$ cat src/rtl/simon_game_ctrl.sv
// Simon Says controller: owns the colour sequence, plays it back on pulse ticks and checks the player's presses.
// Single-cycle states except where waiting on keys/pulse/buttons; optional turn timeout under SIMON_TURN_TIMEOUT_EN.
module simon_game_ctrl #(
  parameter int NUM_BTN      = 4,
  parameter int MAX_ROUNDS   = 32,
  parameter int SPEED_STEP   = 5,
  parameter int DEBOUNCE_CYC = 20000000,
  parameter int FAIL_FLASHES = 3,
`ifdef SIMON_TURN_TIMEOUT_EN
  parameter int TIMEOUT_PULSES = 8,
`endif
  localparam int CW = $clog2(NUM_BTN),
  localparam int RW = $clog2(MAX_ROUNDS + 1)
) (
  input  logic               clk,
  input  logic               reset,
  input  logic [1:0]         launch_keys,
  input  logic [NUM_BTN-1:0] player_input,
  input  logic               pulse,
  input  logic [CW-1:0]      rng_value,
  output logic               rng_seed_rst,
  output logic               rng_start,
  output logic [3:0]         speed,
  output logic [NUM_BTN-1:0] led,
  output logic [RW-1:0]      current_round,
  output logic               win,
  output logic               fail,
  output logic [4:0]         state_dbg
);

  localparam logic [4:0] IDLE      = 5'd0;
  localparam logic [4:0] SEED      = 5'd1;
  localparam logic [4:0] ARM       = 5'd2;
  localparam logic [4:0] START     = 5'd3;
  localparam logic [4:0] HOLD      = 5'd4;
  localparam logic [4:0] ADD       = 5'd5;
  localparam logic [4:0] SPEED     = 5'd6;
  localparam logic [4:0] SHOW_WAIT = 5'd7;
  localparam logic [4:0] SHOW_ON   = 5'd8;
  localparam logic [4:0] SHOW_OFF  = 5'd9;
  localparam logic [4:0] TURN      = 5'd10;
  localparam logic [4:0] CHECK     = 5'd11;
  localparam logic [4:0] RELEASE   = 5'd12;
  localparam logic [4:0] DEBOUNCE  = 5'd13;
  localparam logic [4:0] NEXT      = 5'd14;
  localparam logic [4:0] FAIL_ON   = 5'd15;
  localparam logic [4:0] FAIL_OFF  = 5'd16;
  localparam logic [4:0] WIN       = 5'd17;
  localparam logic [4:0] END       = 5'd18;

  localparam int DEPTH = 1 << RW;
  localparam int SW    = $clog2(SPEED_STEP + 1);
  localparam int DW    = $clog2(DEBOUNCE_CYC + 1);
  localparam int FW    = $clog2(FAIL_FLASHES + 1);

  logic [4:0]         state, state_nx;
  logic               first_cyc;
  logic               pulse_ok;
  logic [CW-1:0]      mem [0:DEPTH-1];
  logic [RW-1:0]      round, idx;
  logic [SW-1:0]      step_cnt;
  logic [DW-1:0]      cnt;
  logic [FW-1:0]      flash;
  logic [NUM_BTN-1:0] latch;
  logic [CW-1:0]      rng_fix;
  logic [NUM_BTN-1:0] cur_oh;
  logic               speed_due;
  logic               good;
  logic               seq_done;
  logic               last_flash;
  logic               timeout;

  // A pulse landing on the entry cycle of a state belongs to the previous state.
  assign pulse_ok   = pulse & ~first_cyc;
  assign rng_fix    = ({1'b0, rng_value} >= (CW+1)'(NUM_BTN)) ? rng_value - CW'(NUM_BTN) : rng_value;
  assign cur_oh     = NUM_BTN'(1) << mem[idx];
  assign speed_due  = (step_cnt == SW'(SPEED_STEP - 1));
  assign good       = (latch == cur_oh);
  assign seq_done   = !((idx + RW'(1)) < round);
  assign last_flash = ((flash + FW'(1)) == FW'(FAIL_FLASHES));

`ifdef SIMON_TURN_TIMEOUT_EN
  localparam int TW = $clog2(TIMEOUT_PULSES + 1);
  logic [TW-1:0] to_cnt;

  always_ff @(posedge clk) begin
    if (reset || state != TURN) begin
      to_cnt <= '0;
    end else if (pulse_ok) begin
      to_cnt <= to_cnt + TW'(1);
    end
  end

  assign timeout = (state == TURN) && (player_input == '0) && pulse_ok &&
                   (to_cnt == TW'(TIMEOUT_PULSES - 1));
`else
  assign timeout = 1'b0;
`endif

  always_comb begin
    state_nx = state;
    case (state)
      IDLE:      if (launch_keys[0]) state_nx = SEED;
      SEED:      state_nx = ARM;
      ARM:       if (launch_keys == 2'b11) state_nx = START;
      START:     state_nx = HOLD;
      HOLD:      if (launch_keys == 2'b00) state_nx = ADD;
      ADD:       state_nx = speed_due ? SPEED : SHOW_WAIT;
      SPEED:     state_nx = SHOW_WAIT;
      SHOW_WAIT: if (pulse_ok) state_nx = (idx < round) ? SHOW_ON : TURN;
      SHOW_ON:   if (pulse_ok) state_nx = SHOW_OFF;
      SHOW_OFF:  state_nx = SHOW_WAIT;
      TURN: begin
        if (player_input != '0) state_nx = CHECK;
        else if (timeout)       state_nx = FAIL_ON;
      end
      CHECK:     state_nx = good ? RELEASE : FAIL_ON;
      RELEASE:   if (player_input == '0) state_nx = DEBOUNCE;
      DEBOUNCE:  if (player_input == '0 && cnt == '0) state_nx = NEXT;
      NEXT: begin
        if (!seq_done)                        state_nx = TURN;
        else if (round == RW'(MAX_ROUNDS))    state_nx = WIN;
        else                                  state_nx = ADD;
      end
      FAIL_ON:   if (pulse_ok) state_nx = FAIL_OFF;
      FAIL_OFF:  if (pulse_ok) state_nx = last_flash ? END : FAIL_ON;
      WIN:       state_nx = END;
      END:       state_nx = END;
      default:   state_nx = IDLE;
    endcase
  end

  // Sequence storage is never cleared; only entries below round are ever read.
  always_ff @(posedge clk) begin
    if (state == ADD) mem[round] <= rng_fix;
  end

  always_ff @(posedge clk) begin
    if (reset) begin
      state         <= IDLE;
      first_cyc     <= 1'b1;
      round         <= '0;
      idx           <= '0;
      step_cnt      <= '0;
      cnt           <= '0;
      flash         <= '0;
      latch         <= '0;
      speed         <= '0;
      current_round <= '0;
      win           <= 1'b0;
      fail          <= 1'b0;
    end else begin
      state     <= state_nx;
      first_cyc <= (state_nx != state);
      case (state)
        ADD: begin
          round    <= round + RW'(1);
          idx      <= '0;
          step_cnt <= speed_due ? '0 : step_cnt + SW'(1);
        end
        SPEED:     if (speed != 4'd15) speed <= speed + 4'd1;
        SHOW_WAIT: if (pulse_ok && !(idx < round)) idx <= '0;
        SHOW_OFF:  idx <= idx + RW'(1);
        TURN: begin
          if (player_input != '0) begin
            latch <= player_input;
          end else if (timeout) begin
            flash         <= '0;
            current_round <= round - RW'(1);
          end
        end
        CHECK: begin
          if (!good) begin
            flash         <= '0;
            current_round <= round - RW'(1);
          end
        end
        RELEASE:   if (player_input == '0) cnt <= DW'(DEBOUNCE_CYC - 1);
        DEBOUNCE: begin
          if (player_input != '0) cnt <= DW'(DEBOUNCE_CYC - 1);
          else if (cnt != '0)     cnt <= cnt - DW'(1);
        end
        NEXT: begin
          idx <= idx + RW'(1);
          if (seq_done && round != RW'(MAX_ROUNDS)) current_round <= round;
        end
        FAIL_OFF: begin
          if (pulse_ok) begin
            flash <= flash + FW'(1);
            if (last_flash) fail <= 1'b1;
          end
        end
        WIN: begin
          win           <= 1'b1;
          current_round <= RW'(MAX_ROUNDS);
        end
        default: ;
      endcase
    end
  end

  assign rng_seed_rst = (state == SEED);
  assign rng_start    = (state == START);
  assign led          = (state == SHOW_ON || state == FAIL_ON) ? cur_oh : '0;
  assign state_dbg    = state;

endmodule

$ cat config.mk
export PLATFORM = asap7
export DESIGN_NAME = simon_game_ctrl
export DESIGN_NICKNAME = d
export VERILOG_FILES = /design/src/rtl/simon_game_ctrl.sv
export SDC_FILE = /design/constraint.sdc
export NUM_CORES = 1
export LEC_CHECK = 0
export ABC_CLOCK_PERIOD_IN_PS = 440
export BUFFER_PORTS_ARGS = -buffer_cell BUFx2_ASAP7_75t_R
export CORE_UTILIZATION = 50
export CORNER = TC
export DETAILED_ROUTE_END_ITERATION = 16
export HOLD_SLACK_MARGIN = 12.0
export PLACE_DENSITY_LB_ADDON = 0.15
export SLEW_MARGIN = 20
export SYNTH_ARGS = -nofsm -noshare
export SYNTH_HDL_FRONTEND = slang
export SYNTH_SLANG_ARGS = --single-unit
$ cat constraint.sdc
# times in ps, capacitances in fF
create_clock -name clk -period 440 [get_ports clk]
set_clock_uncertainty 5 [all_clocks]
set_input_delay 44 -clock clk [delete_from_list [all_inputs] [get_ports clk]]
set_output_delay 44 -clock clk [all_outputs]
set_load 1 [all_outputs]
==> impl_metrics.yaml <==
clock_network:
  h-tree-depth: 4
  cts_buffers: 17
  cts_num_sinks: 198
  tritoncts: "done"
  clockBufferDepth: 2
  root_buffer: "BUFx4"
  insertion_delay_ps: 89
  clk_pin_slew_ps: 20
setup_path:
  worstPathMaxFanout: 14
  crit_path_end: "led[0]"
  endpoint_kind: "output pin"
  r2r_end: "first_cyc$_SDFF_PP1_"
  critPathArrivalTime_ps: 447
  critPathLaunchType: "flip-flop"
  worstPathRequired_ps: 391
  reg2reg_depth: 14
  ff2ff_setup_slack_ps: -49
  path_class: "reg -> out"
routing:
  wl_mm: 3.202
  wl_m3_mm: 1.633
  m4_length_um: 238
  remaining_drc_errors: 0
  via_per_inst: 7.507
  antenna_left: 0
  drt_pre_antenna_iters: 4
  wl_m2_mm: 1.290
  drtIter0Drc: 238
  wl_per_cell_um: 2.175
  vias: 11050
finish:
  fin_util: 0.5652
  final_nets: 1342
  drive_above_1_share: 0.2909
  syn2layout_area_growth_pct: 10.93
  num-fill-cells: 1616
  diodes: 0
  final_area_um2: 170.9
outcome:
  outcome: "finished with violations"
  violations: "negative setup slack"
synth:
  synth_top_area_frac: 0.3749
  ys_seq_area_frac: 0.3749
  synthTopCellsByCount: "198 x DFFHQNx1, 145 x AO21x1, 140 x NAND2x1"
  synthesis.area_um2: 154.0
  syn_inst: 1255
  yosysMostFrequentCell: "DFFHQNx1"
  synth_fp_nets: 1266
  synth_flop_cell: "DFFHQNx1"
  synth.area.top_cells: "DFFHQNx1 37%, AO21x1 8.2%, NAND2x1 8.0%, NOR2x1 6.8%, AND3x1 5.7%"
  yosys_warnings: 1
  avgSynthCellArea_um2: 0.1227
  yosysUniqueCellTypes: 39
  synth_area_leader_cell: "DFFHQNx1"
  synthArstFlopShare: 0
  ys_ff_latch: 198
sta:
  finalHoldViolCount: 0
  worst_slack_ps: -55.99
  slew_violations: 0
  finalWorstPathRequiredPeriod_ps: 496.0
  worst_pin_slew_ps: 225.8
  period_share: 1.127
  setup_viol: 15
  fmax_mhz: 2016
  rsz0062_at_grt: "true"
  slew_headroom: 0.2943
global_route:
  grt_pass1_wl_mm: 4.992
  grt_use_total: 0.1010
  use_m3: 0.2137
  grt_max_degree: 49
  overflow: 0
  first_global_vias: 9952
  use_m2: 0.2324
  grt.busiest_layer: "M2"
  grtUsagem4: 0.02432
pwr:
  p_leak_nw: 188.5
  vdd_drop_max_v: 0.002295
  p_per_area_nw_per_um2: 6267
die:
  die_h_um: 19.55
  die_x_um: 19.55
  fp.coreArea_um2: 302.3
  num_io_pins: 34
  row_count: 64
  die_area_um2: 382.2
  initial_core_util: 0.5095
run:
  cap_violations: 0
placed_design:
  port-buffer-count: 33
  dp_hpwl_mm: 2.264
  place_area_um2: 161.5
  place_congestion: 0.5525
min_path:
  hp-start: "reset"
  hp-class: "in -> reg"
-- cell usage in the layout (no fill, tap or decap), types with 4 or more instances in the layout --
cell and count:
BUFx4f 4, NOR2x1 118, BUFx2 42, DFFHQNx1 197
AO21x1 145, OR2x2 20, OR5x1 8, BUFx12f 6
BUFx10 16, BUFx6f 14, OA211x2 46, BUFx3 68
OR3x1 21, AND4x1 25, INVx1 102, AOI21x1 37
AO32x1 11, OR4x1 13, INVx6 5, XNOR2x2 22
OA21x2 62, AND3x1 100, AO33x2 5, OAI21x1 18
AND2x2 55, NAND2x1 140, XOR2x2 4, AO221x1 4
-- layer usage --
metal,vias up,share of wire
M2,6084,0.40
M4,34,0.074
M1,4428,-
M7,-,0
M3,505,0.51
M5,0,0.012
M6,0,0
-- power breakdown --
group / internal (mW) / switching, mW / leakage, nW / total (mW)
Sequential: 0.540 / 0.00476 / 43.4 / 0.544
Combinational: 0.0549 / 0.0600 / 138 / 0.115
Clock: 0.184 / 0.227 / 7.22 / 0.411
Total: 0.779 / 0.292 / 188 / 1.07
-- worst min-delay path by stage --
stage,endpoint,cells after the start,slack (ps)
floorplan,win$_SDFFE_PP0P_,1,47
global placement,win$_SDFFE_PP0P_,1,49
detailed placement,win$_SDFFE_PP0P_,1,50
CTS,latch[0]$_SDFFE_PP0P_,4,13
global route,state_dbg[1]$_SDFF_PP0_,4,15
finish,state_dbg[1]$_SDFF_PP0_,4,18
-- cell families after synthesis --
logic type               after synthesis  synth area share
AND/OR/NAND/NOR                      508            0.2961
flip-flops                           198            0.3749
adder cells (fa/ha/maj)                3          0.002556
XOR/XNOR                              26           0.02707
AO/OA/AOI/OAI                        338            0.2284
buffers and inverters                182           0.07100
-- layout make-up --
cell class                 count  area [um^2]  area share
timing repair inverter         1      0.08748   0.0005120
sequential                   198        57.77      0.3381
clock inverter                14        2.639     0.01545
tap                          128        3.732     0.02184
timing repair buffer         133        13.02     0.07620
inverter                     104        4.666     0.02731
multi-input combinational    876        85.51      0.5005
clock buffer                  18        3.441     0.02014
-- repair_timing --
action                                 4_1_cts  5_1_grt
setup buffers                                5        1
endpoints found under the hold margin       12        1
cloned                                       6        0
pin swaps                                   18        5
hold buffers                                11        1
setup endpoints to repair                   15       15
gates resized for setup                     33        2
-- sequential cells by signal (all words and copies together), names as in the netlist, named ones only --
signal         cells
mem              128
cnt               25
current_round      6
idx                6
round              6
state_dbg          5
latch              4
speed              4
step_cnt           3
flash              2
fail               1
first_cyc          1
win                1
-- through the flow --
stage | total power [mW] | setup WS [ps] | hold slack [ps] | TNS, ps | std cells
final | 1.071 | -55.99 | 18.34 | -580.2 | 1472
after global routing | 1.093 | -70.21 | 15.47 | -720.5 | 1472
after CTS | 1.074 | -54.92 | 13.02 | -515.2 | 1471
after detailed placement | 0.6737 | -22.24 | 49.87 | -160.0 | 1417
after global placement | 0.6741 | -20.50 | 49.05 | -142.8 | 1417
after floorplan | 0.6465 | 10.87 | 47.10 | 0 | 1255
-- worst max-delay path, cell delays in order, from the launching register on --
cell and delay, ps:
DFFHQNx3 76, BUFx6f 28, BUFx6f 26, NAND2x1 10, AO33x2 44, OR4x1 42, OAI22x1 21, OAI21x1 17
BUFx3 24, OR4x1 37, INVx1 10, BUFx3 17
Note: power is estimated with default switching activity, not from simulation.
